This run uses the IHP SG13G2 PDK with a modified .lib file. The gates' delay, capacitance and power values were changed, so the results differ from those of the original IHP SG13G2. The other PDK files (.lef, .gds, wire RC) are unchanged.

===== src/rtl/dram_requester.sv =====
// Whole-row DRAM requester: splits writes into beats and assembles read beats into a row.
// Latency: accept -> WAIT_READY -> ACTIVE (strobe) -> RESP pulse; at least 4 cycles plus DRAM time.
// Backpressure: req_ready is high only in IDLE; the DRAM side starts only when dram_ready is seen.
module dram_requester #(
  parameter int ADDRESS_LEN        = 16,
  parameter int BURST_ACCESS_WIDTH = 64,
  parameter int BURST_LEN          = 8,
  parameter int ROW_WIDTH          = BURST_LEN * BURST_ACCESS_WIDTH,
  parameter int TIMEOUT_CYCLES     = 1024
) (
  input  logic                          clk,
  input  logic                          rst,
  input  logic                          req_valid,
  output logic                          req_ready,
  input  logic                          req_we,
  input  logic [ADDRESS_LEN-1:0]        req_addr,
  input  logic [ROW_WIDTH-1:0]          req_wdata,
  output logic                          resp_valid,
  output logic [ROW_WIDTH-1:0]          resp_rdata,
  output logic                          resp_err,
  output logic [ADDRESS_LEN-1:0]        dram_addr,
  output logic                          dram_read_en,
  output logic                          dram_write_en,
  output logic [BURST_ACCESS_WIDTH-1:0] dram_wdata,
  input  logic                          dram_ready,
  input  logic                          dram_complete,
  input  logic [BURST_ACCESS_WIDTH-1:0] dram_rdata,
  input  logic                          dram_valid
);

  localparam int CW = $clog2(BURST_LEN) + 1;
  localparam int IW = $clog2(BURST_LEN);
  localparam int TW = $clog2(TIMEOUT_CYCLES) + 1;
  localparam logic [CW-1:0] BEAT_MAX = CW'(BURST_LEN);
  localparam logic [TW-1:0] TMO_LAST = TW'(TIMEOUT_CYCLES - 1);

  typedef enum logic [1:0] {IDLE, WAIT_READY, ACTIVE, RESP} state_t;

  state_t                          state;
  logic                            we;
  logic                            err;
  logic [ADDRESS_LEN-1:0]          addr_q;
  logic [CW-1:0]                   beat_cnt;
  logic [TW-1:0]                   tmo_cnt;
  logic [BURST_ACCESS_WIDTH-1:0]   wbuf [BURST_LEN];
  logic [BURST_ACCESS_WIDTH-1:0]   rbuf [BURST_LEN];
  logic [ROW_WIDTH-1:0]            rbuf_flat;
  logic [ROW_WIDTH-1:0]            resp_rdata_q;
  logic                            beat_room;
  logic                            beat_take;
  logic [CW-1:0]                   beat_nxt;

  // A beat is taken only while there is room; extra beats are dropped and flagged.
  always_comb begin
    beat_room = (beat_cnt < BEAT_MAX);
    beat_take = (state == ACTIVE) && dram_valid && beat_room;
    beat_nxt  = beat_take ? beat_cnt + CW'(1) : beat_cnt;
  end

  // Flatten the read buffer so the RESP cycle can present the row directly.
  always_comb begin
    rbuf_flat = '0;
    for (int k = 0; k < BURST_LEN; k++) begin
      rbuf_flat[k*BURST_ACCESS_WIDTH +: BURST_ACCESS_WIDTH] = rbuf[k];
    end
  end

  // Request/transaction sequencing, beat capture, timeout and error tracking.
  always_ff @(posedge clk) begin
    if (rst) begin
      state        <= IDLE;
      we           <= 1'b0;
      err          <= 1'b0;
      addr_q       <= '0;
      beat_cnt     <= '0;
      tmo_cnt      <= '0;
      resp_rdata_q <= '0;
      for (int k = 0; k < BURST_LEN; k++) begin
        wbuf[k] <= '0;
        rbuf[k] <= '0;
      end
    end else begin
      case (state)
        IDLE: begin
          if (req_valid) begin
            we       <= req_we;
            addr_q   <= req_addr;
            err      <= 1'b0;
            beat_cnt <= '0;
            tmo_cnt  <= '0;
            // rbuf is cleared so a short read returns zeros in unfilled beats.
            for (int k = 0; k < BURST_LEN; k++) begin
              wbuf[k] <= req_wdata[k*BURST_ACCESS_WIDTH +: BURST_ACCESS_WIDTH];
              rbuf[k] <= '0;
            end
            state <= WAIT_READY;
          end
        end
        WAIT_READY: begin
          if (dram_ready) state <= ACTIVE;
        end
        ACTIVE: begin
          if (beat_take) begin
            if (!we) rbuf[beat_cnt[IW-1:0]] <= dram_rdata;
            beat_cnt <= beat_nxt;
          end
          if (dram_valid && !beat_room) err <= 1'b1;
          if (dram_complete) begin
            if (beat_nxt != BEAT_MAX) err <= 1'b1;
            state <= RESP;
          end else if (tmo_cnt == TMO_LAST) begin
            err   <= 1'b1;
            state <= RESP;
          end else begin
            tmo_cnt <= tmo_cnt + TW'(1);
          end
        end
        RESP: begin
          if (!we) resp_rdata_q <= rbuf_flat;
          state <= IDLE;
        end
        default: state <= IDLE;
      endcase
    end
  end

  // Outputs decoded from the registered state; the read row is visible during RESP itself.
  always_comb begin
    req_ready     = (state == IDLE);
    resp_valid    = (state == RESP);
    resp_err      = (state == RESP) && err;
    dram_read_en  = (state == ACTIVE) && !we;
    dram_write_en = (state == ACTIVE) && we;
    dram_addr     = (state != IDLE) ? addr_q : '0;
    dram_wdata    = beat_room ? wbuf[beat_cnt[IW-1:0]] : '0;
    resp_rdata    = ((state == RESP) && !we) ? rbuf_flat : resp_rdata_q;
  end

endmodule


===== config.mk =====
export PLATFORM = ihp-sg13g2
export DESIGN_NAME = dram_requester
export DESIGN_NICKNAME = d
export VERILOG_FILES = /design/src/rtl/dram_requester.sv
export SDC_FILE = /design/constraint.sdc
export NUM_CORES = 2
export LEC_CHECK = 0
export ABC_CLOCK_PERIOD_IN_PS = 2400
export BUFFER_PORTS_ARGS = -buffer_cell sg13g2_buf_2
export CAP_MARGIN = 40
export CELL_PAD_IN_SITES_DETAIL_PLACEMENT = 1
export CELL_PAD_IN_SITES_GLOBAL_PLACEMENT = 1
export CORE_AREA = 22 22 781 708
export DETAILED_ROUTE_END_ITERATION = 12
export DIE_AREA = 0 0 803 730
export GPL_TIMING_DRIVEN = 1
export LIB_FILES = /design/modified/sg13g2_stdcell_typ_1p20V_25C.lib
export PLACE_DENSITY = 0.49
export SLEW_MARGIN = 10
export SYNTH_ARGS = -nofsm -noshare
export SYNTH_HDL_FRONTEND = slang
export SYNTH_SLANG_ARGS = --single-unit
export TNS_END_PERCENT = 1

===== constraint.sdc =====
create_clock -name clk -period 2.4 [get_ports clk]
set_clock_uncertainty 0.2 [all_clocks]
set_input_delay 0.48 -clock clk [delete_from_list [all_inputs] [get_ports clk]]
set_output_delay 0.48 -clock clk [all_outputs]
set_load 0.01 [all_outputs]

===== ihp-sg13g2_excerpts/config.mk =====
# Excerpt of ihp-sg13g2/config.mk
# The design's config.mk overrides what is set with ?=.
export DONT_USE_CELLS += \
sg13g2_lgcp_1 \
sg13g2_sighold \
sg13g2_slgcp_1 \
sg13g2_dfrbp_2
export IO_PLACER_V ?= Metal2
export IO_PLACER_H ?= Metal3
export CORE_MARGIN ?= 17.5
export PLACE_DENSITY ?= 0.65
export MIN_ROUTING_LAYER    ?= Metal2
export MAX_ROUTING_LAYER    ?= Metal5

===== ihp-sg13g2_excerpts/tech.lef =====
# Excerpt of ihp-sg13g2/lef/sg13g2_tech.lef
LAYER Metal1
  TYPE ROUTING ;
  DIRECTION HORIZONTAL ;
  PITCH 0.42 ;
  WIDTH 0.16 ;
END Metal1
LAYER Metal2
  TYPE ROUTING ;
  DIRECTION VERTICAL ;
  PITCH 0.48 ;
  WIDTH 0.20 ;
END Metal2
LAYER Metal3
  TYPE ROUTING ;
  DIRECTION HORIZONTAL ;
  PITCH 0.42 ;
  WIDTH 0.20 ;
END Metal3
LAYER Metal4
  TYPE ROUTING ;
  DIRECTION VERTICAL ;
  PITCH 0.48 ;
  WIDTH 0.20 ;
END Metal4
LAYER Metal5
  TYPE ROUTING ;
  DIRECTION HORIZONTAL ;
  PITCH 0.42 ;
  WIDTH 0.20 ;
END Metal5
# Excerpt of ihp-sg13g2/lef/sg13g2_stdcell.lef
SITE CoreSite
  CLASS CORE ;
  SIZE 0.48 BY 3.78 ;
END CoreSite

===== ihp-sg13g2_excerpts/setRC.tcl =====
# Excerpt of ihp-sg13g2/setRC.tcl
# Resistance in kohm and capacitance in pF, per um of wire. Final timing uses extracted values instead.
set_layer_rc -layer Metal2 -resistance 2.53519E-03 -capacitance 1.69121E-04
set_layer_rc -layer Metal3 -resistance 1.54329E-03 -capacitance 1.82832E-04
set_layer_rc -layer Metal4 -resistance 6.31424E-04 -capacitance 1.66454E-04
set_layer_rc -layer Metal5 -resistance 6.84051E-04 -capacitance 8.57431E-05
set_wire_rc -signal -resistance 2.07259E-03 -capacitance 1.73072E-04
set_wire_rc -clock -resistance 2.48603E-03 -capacitance 1.44812E-04

===== ihp-sg13g2_excerpts/modified/cells.lib =====
/* modified .lib: these are not the original PDK's values */
/* An excerpt, not the whole library; the values are the modified ones that the flow read. It holds,
   for a selection of cell families, the type with the most instances after synthesis. Some cells of
   the worst setup path after synthesis are included. Delay tables are given for some arcs of that
   path, cut to the rows and columns near its slews and loads. Of an arc's conditions, only those
   that set its delay on the path are kept. The other tables are samples, cut to their first index
   points. Everything else is left out. */
/* /design/modified/sg13g2_stdcell_typ_1p20V_25C.lib (modified) */
library (sg13g2_stdcell_typ_1p20V_25C) {
  delay_model : table_lookup;
  capacitive_load_unit (1,pf);
  leakage_power_unit : "1pW";
  time_unit : "1ns";
  voltage_unit : "1V";
  input_threshold_pct_fall : 50;
  input_threshold_pct_rise : 50;
  nom_voltage : 1.2;
  output_threshold_pct_fall : 50;
  output_threshold_pct_rise : 50;
  slew_lower_threshold_pct_fall : 20;
  slew_lower_threshold_pct_rise : 20;
  slew_upper_threshold_pct_fall : 80;
  slew_upper_threshold_pct_rise : 80;
  power_lut_template (POWER_7x7ds1) {
    variable_1 : input_transition_time;
    variable_2 : total_output_net_capacitance;
  }
  lu_table_template (TIMING_DELAY_7x7ds1) {
    variable_1 : input_net_transition;
    variable_2 : total_output_net_capacitance;
  }
  power_lut_template (passive_POWER_7x1ds1) {
    variable_1 : input_transition_time;
  }
  cell (sg13g2_a21oi_1) {
    area : 9.072;
    cell_leakage_power : 108.753;
    pin (Y) {
      direction : "output";
      function : "!((A1*A2)+B1)";
      max_capacitance : 0.3;
      timing () {
        related_pin : "A1";
        timing_sense : negative_unate;
        timing_type : combinational;
        cell_rise (TIMING_DELAY_7x7ds1) {
          index_1 ("0.0186, 0.0966");
          index_2 ("0.001, 0.0234, 0.039");
          values ( \
            "0.0656743, 0.250184, 0.37623", \
            "0.101707, 0.295627, 0.422267" \
          );
        }
      }
    }
    pin (A1) {
      direction : "input";
      capacitance : 0.00301392;
      rise_capacitance : 0.00298592;
      fall_capacitance : 0.00304192;
    }
    pin (A2) {
      direction : "input";
      capacitance : 0.00304949;
      rise_capacitance : 0.00309582;
      fall_capacitance : 0.00300316;
    }
    pin (B1) {
      direction : "input";
      capacitance : 0.00287829;
      rise_capacitance : 0.0029488;
      fall_capacitance : 0.00280779;
    }
  }
  cell (sg13g2_and2_1) {
    area : 9.072;
    cell_leakage_power : 75.6855;
    pin (X) {
      direction : "output";
      function : "(A*B)";
      max_capacitance : 0.3;
      timing () {
        related_pin : "B";
        timing_sense : positive_unate;
        timing_type : combinational;
        cell_fall (TIMING_DELAY_7x7ds1) {
          index_1 ("0.0186, 0.0966");
          index_2 ("0.001, 0.0234");
          values ( \
            "0.0602159, 0.115606", \
            "0.0954186, 0.151917" \
          );
        }
      }
    }
    pin (A) {
      direction : "input";
      capacitance : 0.00261884;
      rise_capacitance : 0.0026207;
      fall_capacitance : 0.00261696;
    }
    pin (B) {
      direction : "input";
      capacitance : 0.0026122;
      rise_capacitance : 0.00266718;
      fall_capacitance : 0.00255722;
    }
  }
  cell (sg13g2_buf_2) {
    area : 9.072;
    cell_leakage_power : 203.33;
    pin (X) {
      direction : "output";
      function : "A";
      max_capacitance : 0.6;
    }
    pin (A) {
      direction : "input";
      capacitance : 0.00277642;
      rise_capacitance : 0.00282278;
      fall_capacitance : 0.00273005;
    }
  }
  cell (sg13g2_buf_8) {
    area : 23.5872;
    pin (X) {
      direction : "output";
      function : "A";
      max_capacitance : 2.4;
      timing () {
        related_pin : "A";
        timing_sense : positive_unate;
        timing_type : combinational;
        cell_rise (TIMING_DELAY_7x7ds1) {
          index_1 ("0.0186, 0.0966");
          index_2 ("0.001, 0.1872, 0.312");
          values ( \
            "0.0843643, 0.194354, 0.260593", \
            "0.141455, 0.253219, 0.319234" \
          );
        }
        cell_fall (TIMING_DELAY_7x7ds1) {
          index_1 ("0.0186, 0.0966");
          index_2 ("0.001, 0.1872");
          values ( \
            "0.0951916, 0.194162", \
            "0.151299, 0.252096" \
          );
        }
      }
    }
    pin (A) {
      direction : "input";
      capacitance : 0.00907973;
      rise_capacitance : 0.00923138;
      fall_capacitance : 0.00892808;
    }
  }
  cell (sg13g2_dfrbpq_1) {
    area : 48.9888;
    cell_leakage_power : 326.73;
    pin (Q) {
      direction : "output";
      function : "IQ";
      max_capacitance : 0.3;
      timing () {
        related_pin : "CLK";
        timing_sense : non_unate;
        timing_type : rising_edge;
        cell_fall (TIMING_DELAY_7x7ds1) {
          index_1 ("0.0186, 0.0966, 0.174");
          index_2 ("0.001, 0.0234");
          values ( \
            "0.209828, 0.2844", \
            "0.260976, 0.33572", \
            "0.295361, 0.370066" \
          );
        }
      }
    }
    pin (CLK) {
      direction : "input";
      capacitance : 0.00235423;
      rise_capacitance : 0.00252395;
      fall_capacitance : 0.00215622;
      internal_power () {
        rise_power (passive_POWER_7x1ds1) {
          index_1 ("0.0186, 0.0966");
          values ( \
            "0.0154655, 0.0149247" \
          );
        }
      }
    }
    pin (D) {
      direction : "input";
      capacitance : 0.00120668;
      rise_capacitance : 0.0011981;
      fall_capacitance : 0.00121526;
    }
    pin (RESET_B) {
      direction : "input";
      capacitance : 0.00432366;
      rise_capacitance : 0.0043321;
      fall_capacitance : 0.00431662;
    }
    ff (IQ,IQN) {
      clear : "RESET_B'";
      clocked_on : "CLK";
      next_state : "D";
    }
  }
  cell (sg13g2_inv_1) {
    area : 5.4432;
    cell_leakage_power : 60.4831;
    pin (Y) {
      direction : "output";
      function : "!(A)";
      max_capacitance : 0.3;
      timing () {
        related_pin : "A";
        timing_sense : negative_unate;
        timing_type : combinational;
        cell_rise (TIMING_DELAY_7x7ds1) {
          index_1 ("0.0186, 0.0966");
          index_2 ("0.001, 0.0234");
          values ( \
            "0.0308471, 0.127345", \
            "0.0597501, 0.191068" \
          );
        }
      }
    }
    pin (A) {
      direction : "input";
      capacitance : 0.00329757;
      rise_capacitance : 0.00335708;
      fall_capacitance : 0.00323807;
    }
  }
  cell (sg13g2_mux2_1) {
    area : 18.144;
    cell_leakage_power : 165.047;
    pin (X) {
      direction : "output";
      function : "(!S*A0)+(S*A1)";
      max_capacitance : 0.3;
      timing () {
        related_pin : "S";
        timing_sense : negative_unate;
        timing_type : combinational;
        when : "(A0 * !A1)";
        cell_fall (TIMING_DELAY_7x7ds1) {
          index_1 ("0.0186, 0.0966, 0.174");
          index_2 ("0.001, 0.0234, 0.039");
          values ( \
            "0.163556, 0.241527, 0.284157", \
            "0.202951, 0.280836, 0.32361", \
            "0.228054, 0.305801, 0.34875" \
          );
        }
      }
      internal_power () {
        related_pin : "S";
        rise_power (POWER_7x7ds1) {
          index_1 ("0.0186, 0.0966, 0.174");
          index_2 ("0.001, 0.0234");
          values ( \
            "0.0100752, 0.0104977", \
            "0.00997383, 0.0103749", \
            "0.0099392, 0.0102617" \
          );
        }
      }
    }
    pin (A0) {
      direction : "input";
      capacitance : 0.00319763;
      rise_capacitance : 0.00324646;
      fall_capacitance : 0.00314879;
    }
    pin (A1) {
      direction : "input";
      capacitance : 0.0033173;
      rise_capacitance : 0.00336594;
      fall_capacitance : 0.00326867;
    }
    pin (S) {
      direction : "input";
      capacitance : 0.00580786;
      rise_capacitance : 0.00586108;
      fall_capacitance : 0.00575463;
    }
  }
  cell (sg13g2_nand2_1) {
    area : 7.2576;
    cell_leakage_power : 65.8089;
    pin (Y) {
      direction : "output";
      function : "!(A*B)";
      max_capacitance : 0.3;
      internal_power () {
        related_pin : "B";
        rise_power (POWER_7x7ds1) {
          index_1 ("0.0186, 0.0966, 0.174");
          index_2 ("0.001, 0.0234, 0.039");
          values ( \
            "0.00312658, 0.00336306, 0.0033235", \
            "0.00288207, 0.00314487, 0.0031532", \
            "0.00306854, 0.00304603, 0.00310551" \
          );
        }
      }
    }
    pin (A) {
      direction : "input";
      capacitance : 0.00300137;
      rise_capacitance : 0.00304475;
      fall_capacitance : 0.00295799;
    }
    pin (B) {
      direction : "input";
      capacitance : 0.00309724;
      rise_capacitance : 0.00321987;
      fall_capacitance : 0.00297461;
    }
  }
  cell (sg13g2_nand2b_1) {
    area : 9.072;
    pin (Y) {
      direction : "output";
      function : "!(!A_N*B)";
      max_capacitance : 0.3;
      timing () {
        related_pin : "B";
        timing_sense : negative_unate;
        timing_type : combinational;
        cell_rise (TIMING_DELAY_7x7ds1) {
          index_1 ("0.0186, 0.0966, 0.174");
          index_2 ("0.001, 0.0234");
          values ( \
            "0.0222332, 0.0769141", \
            "0.0444883, 0.113754", \
            "0.0562472, 0.143207" \
          );
        }
      }
    }
    pin (A_N) {
      direction : "input";
      capacitance : 0.00233187;
      rise_capacitance : 0.00236298;
      fall_capacitance : 0.00230075;
    }
    pin (B) {
      direction : "input";
      capacitance : 0.00314638;
      rise_capacitance : 0.00326946;
      fall_capacitance : 0.00302332;
    }
  }
  cell (sg13g2_nor2b_1) {
    area : 9.072;
    cell_leakage_power : 71.6419;
    pin (Y) {
      direction : "output";
      function : "!(A+!B_N)";
      max_capacitance : 0.3;
      timing () {
        related_pin : "A";
        timing_sense : negative_unate;
        timing_type : combinational;
        cell_rise (TIMING_DELAY_7x7ds1) {
          index_1 ("0.0186, 0.0966");
          index_2 ("0.001, 0.0234, 0.039");
          values ( \
            "0.0515701, 0.245408, 0.377054", \
            "0.085051, 0.296906, 0.428719" \
          );
        }
      }
    }
    pin (A) {
      direction : "input";
      capacitance : 0.00353741;
      rise_capacitance : 0.00362683;
      fall_capacitance : 0.00344799;
    }
    pin (B_N) {
      direction : "input";
      capacitance : 0.00274178;
      rise_capacitance : 0.00277832;
      fall_capacitance : 0.00270525;
    }
  }
  cell (sg13g2_o21ai_1) {
    area : 9.072;
    cell_leakage_power : 126.64;
    pin (Y) {
      direction : "output";
      function : "!((A1+A2)*B1)";
      max_capacitance : 0.3;
      timing () {
        related_pin : "A1";
        timing_sense : negative_unate;
        timing_type : combinational;
        cell_rise (TIMING_DELAY_7x7ds1) {
          index_1 ("0.0186, 0.0966");
          index_2 ("0.001, 0.0234");
          values ( \
            "0.0721888, 0.241517", \
            "0.102976, 0.276515" \
          );
        }
      }
    }
    pin (A1) {
      direction : "input";
      capacitance : 0.00343898;
      rise_capacitance : 0.00353346;
      fall_capacitance : 0.0033445;
    }
    pin (A2) {
      direction : "input";
      capacitance : 0.00340741;
      rise_capacitance : 0.00359809;
      fall_capacitance : 0.00321673;
    }
    pin (B1) {
      direction : "input";
      capacitance : 0.00327382;
      rise_capacitance : 0.00336561;
      fall_capacitance : 0.00318203;
    }
  }
  cell (sg13g2_or2_1) {
    area : 9.072;
    cell_leakage_power : 88.4691;
    pin (X) {
      direction : "output";
      function : "(A+B)";
      max_capacitance : 0.3;
      timing () {
        related_pin : "A";
        timing_sense : positive_unate;
        timing_type : combinational;
        cell_rise (TIMING_DELAY_7x7ds1) {
          index_1 ("0.0186, 0.0966, 0.174");
          index_2 ("0.001, 0.0234, 0.039");
          values ( \
            "0.0512937, 0.11133, 0.150854", \
            "0.0851127, 0.145625, 0.185198", \
            "0.106922, 0.168226, 0.207761" \
          );
        }
      }
    }
    pin (A) {
      direction : "input";
      capacitance : 0.00229594;
      rise_capacitance : 0.00228715;
      fall_capacitance : 0.00230472;
    }
    pin (B) {
      direction : "input";
      capacitance : 0.00213632;
      rise_capacitance : 0.00218453;
      fall_capacitance : 0.0020881;
    }
  }
  cell (sg13g2_tiehi) {
    area : 7.2576;
    cell_leakage_power : 32.517;
    pin (L_HI) {
      direction : "output";
      function : "1";
    }
  }
}

The following results are with the modified .lib, not the original.
==> The excerpt's cells in the synthesized netlist <==
{ "synth_cells_by_type": {"columns": ["lib_cell", "count", "total_area_um2"], "rows": [
  ["dfrbpq_1", 1574, 77108.4],
  ["nand2_1", 1134, 8230.1],
  ["a21oi_1", 613, 5561.1],
  ["o21ai_1", 521, 4726.5],
  ["and2_1", 519, 4708.4],
  ["mux2_1", 512, 9289.7],
  ["buf_2", 164, 1487.8],
  ["nand2b_1", 72, 653.2],
  ["inv_1", 70, 381.0],
  ["buf_8", 65, 1533.2],
  ["nor2b_1", 19, 172.4],
  ["or2_1", 6, 54.4],
  ["tiehi", 1, 7.3],
  ["types not in the excerpt (21)", 1026, 15110.3],
  ["total", 6296, 129023.8]
]} }

==> Slew, load and delay along the worst setup path after synthesis <==
OpenSTA, ideal clock, no wires.
{ "synth_launch": {"path_kind": "register to output", "launch_clk_at_ns": 0.0000} }
{ "synth_arcs": {"columns": ["lib_cell", "pins", "edge_in_out", "in_slew_ns", "load_pF", "arc_delay_ns"], "rows": [
  ["dfrbpq_1", "CLK to Q", "rise to fall", 0.0000, 0.0089, 0.2240],
  ["buf_8", "A to X", "fall to fall", 0.0506, 0.0300, 0.1338],
  ["and2_1", "B to X", "fall to fall", 0.0420, 0.0024, 0.0742],
  ["buf_1", "A to X", "fall to fall", 0.0196, 0.0156, 0.1344],
  ["nand2b_1", "B to Y", "fall to rise", 0.0860, 0.0028, 0.0469],
  ["buf_2", "A to X", "rise to rise", 0.0339, 0.0177, 0.1345],
  ["buf_8", "A to X", "rise to rise", 0.0724, 0.0454, 0.1502],
  ["buf_8", "A to X", "rise to rise", 0.0573, 0.0286, 0.1292],
  ["buf_4", "A to X", "rise to rise", 0.0444, 0.0586, 0.1992],
  ["mux2_1", "S to X", "rise to fall", 0.1122, 0.0126, 0.2482]
]} }
{ "synth_capture": {"t_arrival_ns": 1.4746, "t_required_ns": 1.7200, "slack_ns": 0.2454} }

The following results are with the modified .lib, not the original.
==> PnR_summary.wiki <==
{| class="wikitable"
! Metric !! Value
|-
| Critical path depth in cells || 13
|-
| Wire length of the first global-routing pass || a little under 600,000 µm
|-
| Cell taking the most area after synthesis || sg13g2_dfrbpq_1
|-
| Result of the run || finished, violations left
|-
| Critical hold path startpoint || rbuf[4][34]
|-
| Largest net degree at the start of global routing || 9
|-
| Clock tree from TritonCTS || done
|-
| Final GP Congestion || 0.564
|-
| Worst reg2reg setup slack || -0.71 ns
|-
| CP Cell Sequence || buf_2 -> dlygate4sd3_1 -> inv_1 -> nor3_2 -> buf_4 -> buf_4 -> buf_8 -> buf_1 -> buf_2 -> buf_1 -> buf_1 -> nand2_1 -> a21oi_1
|-
| Number of nets in the final layout || between 10,000 and 15,000
|-
| GRT Total Usage || 0.0928
|-
| Post-CTS clock slew at the launch and capture registers of the worst setup and hold paths || ~0.040 ns
|-
| Worst setup path end || addr_q[11]
|-
| Launch instance of the worst register-to-register path || state[0]
|-
| Standard cell area after detailed placement || roughly 160,000 µm²
|-
| Cell with the biggest individual delay on the critical path || sg13g2_dlygate4sd3_1
|-
| Max FO, Critical Path || 8
|-
| Slew Limit Headroom || 0.717
|-
| Setup repair after global routing missed its margin || true
|-
| Total CTS buffers || approximately 240
|-
| Fraction of synthesized cell area taken by the top area cell type || 0.598
|-
| Worst-skew pair later-pin latency || around 0.70 ns
|-
| Critical Path End Type || register
|-
| Post-synthesis to final-layout area growth || 42.1%
|-
| Hold WC Path Type || reg -> reg
|-
| Post-route DRC || 0
|-
| Pins over their fanout limit || 0
|-
| Pins over their slew limit || 0
|-
| Via total after detailed routing || 58,019
|-
| Cell count of the worst hold path || 2
|-
| CP delay by family, top || buffers and inverters
|-
| Maximum level of the CTS H-tree || 5
|-
| Number of nets with antenna violations after detailed routing || 0
|-
| Setup violations, final || between 900 and 1,000
|-
| Worst Setup Path Type || in -> reg
|-
| Pre-Repair DR Iteration Count || 5
|-
| Detailed Place HPWL || about 350,000 µm
|-
| Antenna violations before repair || 29
|-
| Required time at the endpoint of the critical path || 2.71 ns
|-
| Tmin final || between 3 and 4 ns
|-
| Number of top-level pins || between 1,000 and 1,500
|-
| Floorplan die area || just under 600,000 µm²
|-
| Leakage power total || between 10,000 and 15,000 nW
|-
| Area inside the core boundary || 519,000 µm²
|-
| Largest stage delay, worst path || around 0.65 ns
|-
| Fraction of final layout cells with drive strength greater than 1 || 0.214
|-
| Initial Util || 0.248
|-
| Max-Cap Viols || 0
|-
| Total clock sinks || between 1,500 and 2,000
|-
| Maximum clock frequency || approximately 0.3 GHz
|-
| End of the worst register-to-register path || addr_q[11]
|-
| Horizontal extent of the die || about 800 µm
|-
| Worst setup path startpoint || req_valid
|-
| # rows || ~180
|-
| Most numerous cell on the critical path || sg13g2_buf_1
|-
| Post-synthesis cell count || roughly 6,300
|-
| Seq/Total Area, Yosys || 0.598
|-
| Finished Cell Area || ~180,000 µm²
|-
| Final Hold Viols || 0
|-
| Buffering stage count on the worst path with inverters included || 10
|-
| Drt wl/cell || between 40 and 50 µm
|-
| Mean instance size in the synthesized netlist || between 20 and 25 µm²
|-
| Distinct cells, synth || 34
|-
| Count of synthesis-stage warnings from yosys || 1
|-
| Root buf cell || sg13g2_buf_16
|-
| Nature of the critical path startpoint || primary input
|-
| Violations in the final reports || setup timing
|-
| Share of the clock period used by the worst path after layout || 1.35
|-
| VDD IR max || ~9.2 mV
|-
| Post-Route Setup TNS || -362.28 ns
|-
| Maximum number of buffers from clock root to sink || 4
|-
| Post-route worst setup slack || -0.849 ns
|-
| Top post-synthesis cells by area || sg13g2_dfrbpq_1 60%, sg13g2_mux2_1 7.2%, sg13g2_nand2_1 6.4%, sg13g2_a21oi_1 4.3%, sg13g2_mux4_1 3.8%
|-
| Tap Count || 0
|-
| Final wirelength || ~440,000 µm
|-
| WP data arrival || 3.56 ns
|-
| Port Buffers || around 1,200
|-
| Drt first-iter violations || ~3,000
|-
| Number of global-route vias before repair || 64,343
|-
| Die span in y || ~730 µm
|-
| Transition time at the pin with the least slew margin || 0.709 ns
|-
| #FFs+latches synth || approximately 1,600
|-
| Power per standard cell area || around 460 nW/µm²
|-
| Via/cell ratio || around 5.5
|-
| Post-synthesis cell area || between 100,000 and 150,000 µm²
|-
| Post-Place Setup Slack || -1.22 ns
|-
| R2R depth || 11
|-
| Global route overflow || 0
|}
-- what timing repair did --
action | in CTS | in global routing
gates resized for setup | 404 | 73
hold endpoints to repair | 726 | 0
hold buffers | 567 | 0
pin swaps | 29 | 3
setup endpoints to repair | 1210 | 1491
setup buffers | 17 | 4
-- kinds of logic (layout without fill, tap and decap cells) --
| logic type | after synthesis | count (layout) | share of synthesized area |
|---|---|---|---|
| and+or+nand+nor | 2308 | 2308 | 0.147 |
| DFF | 1574 | 1574 | 0.598 |
| AOI/OAI and AO/OA | 1141 | 1141 | 0.0805 |
| muxes | 640 | 640 | 0.110 |
| buffers and inverters | 632 | 3379 | 0.0650 |
| other | 1 | 1581 | 0.0000563 |
-- cells in the mapped netlist (all sizes together) --
library cell and instances:
a21o 2, nor3 8, o21ai 521, nand3 517
inv 70, nor2b 20, mux2 512, nor4 2
dfrbpq 1574, a221oi 4, a21oi 614, nand2 1135
nand3b 6, mux4 128, or3 1, and2 519
buf 562, and4 1, nand4 3, tiehi 1
nor2 14, or2 6, nand2b 76
-- area by class of cell --
type / instances / area, µm²
inverter: 70 / 381
multi-input combinational: 4089 / 44000
antenna: 7 / 38.1
fill: 35453 / 336000
tie: 1574 / 11400
clock buffer: 255 / 11500
sequential: 1574 / 77100
timing repair buffer: 3054 / 38900
-- worst register-to-register path: cells and delay by family (launching register included) --
family          cells  stage delay, ns
compound gates      1            0.11
buf+inv             8            2.04
simple gates        2            0.33
flops               1            0.26
-- registers in the layout (all words and copies together), names as in the netlist, named ones only --
signal / count
rbuf: 512
resp_rdata_q: 512
wbuf: 512
addr_q: 16
tmo_cnt: 11
beat_cnt: 4
state: 2
err: 1
we: 1
-- per-stage QoR --
stage,power [mW],hold slack [ns],utilization,std cells
after global placement,55.4,0.149,0.307,9757
after detailed placement,55.5,0.155,0.307,9775
after global routing,85.1,0.0360,0.353,10619
final,83.5,0.167,0.353,10623
after floorplan,53.3,0.130,-,7869
after CTS,83.7,0.00181,0.352,10613
-- cell usage in the layout (no fill, tap or decap), drive strengths merged, types with 7 or more instances in the layout --
master and instances:
nand3 517, buf 2742, nand2 1135, o21ai 521, inv 70, tiehi 1574, a21oi 614, nor2b 20
antennanp 7, mux4 128, nor2 14, mux2 512, and2 519, dfrbpq 1574, nand2b 76, nor3 8
dlygate4sd3 567
-- where the power goes --
group          switching (mW)  internal, mW  total (mW)
combinational            2.30          2.52        4.82
sequential              0.238          50.6        50.8
clock                    8.31          19.5        27.8
-- layer usage --
layer   track usage  up-vias  wire [µm]
Metal5            0        -        195
Metal4      0.00405       23      11700
Metal3        0.159      816     204000
Metal2        0.212    27248     219000
Metal1            -    29932          -
-- worst min path at each step --
stage,endpoint
final,rbuf[4][34]
after floorplan,tmo_cnt[10]
after global placement,rbuf[5][2]
after CTS,rbuf[6][7]
after global routing,rbuf[6][7]
after detailed placement,rbuf[0][27]
No activity file was read; power rests on OpenSTA's default activity.
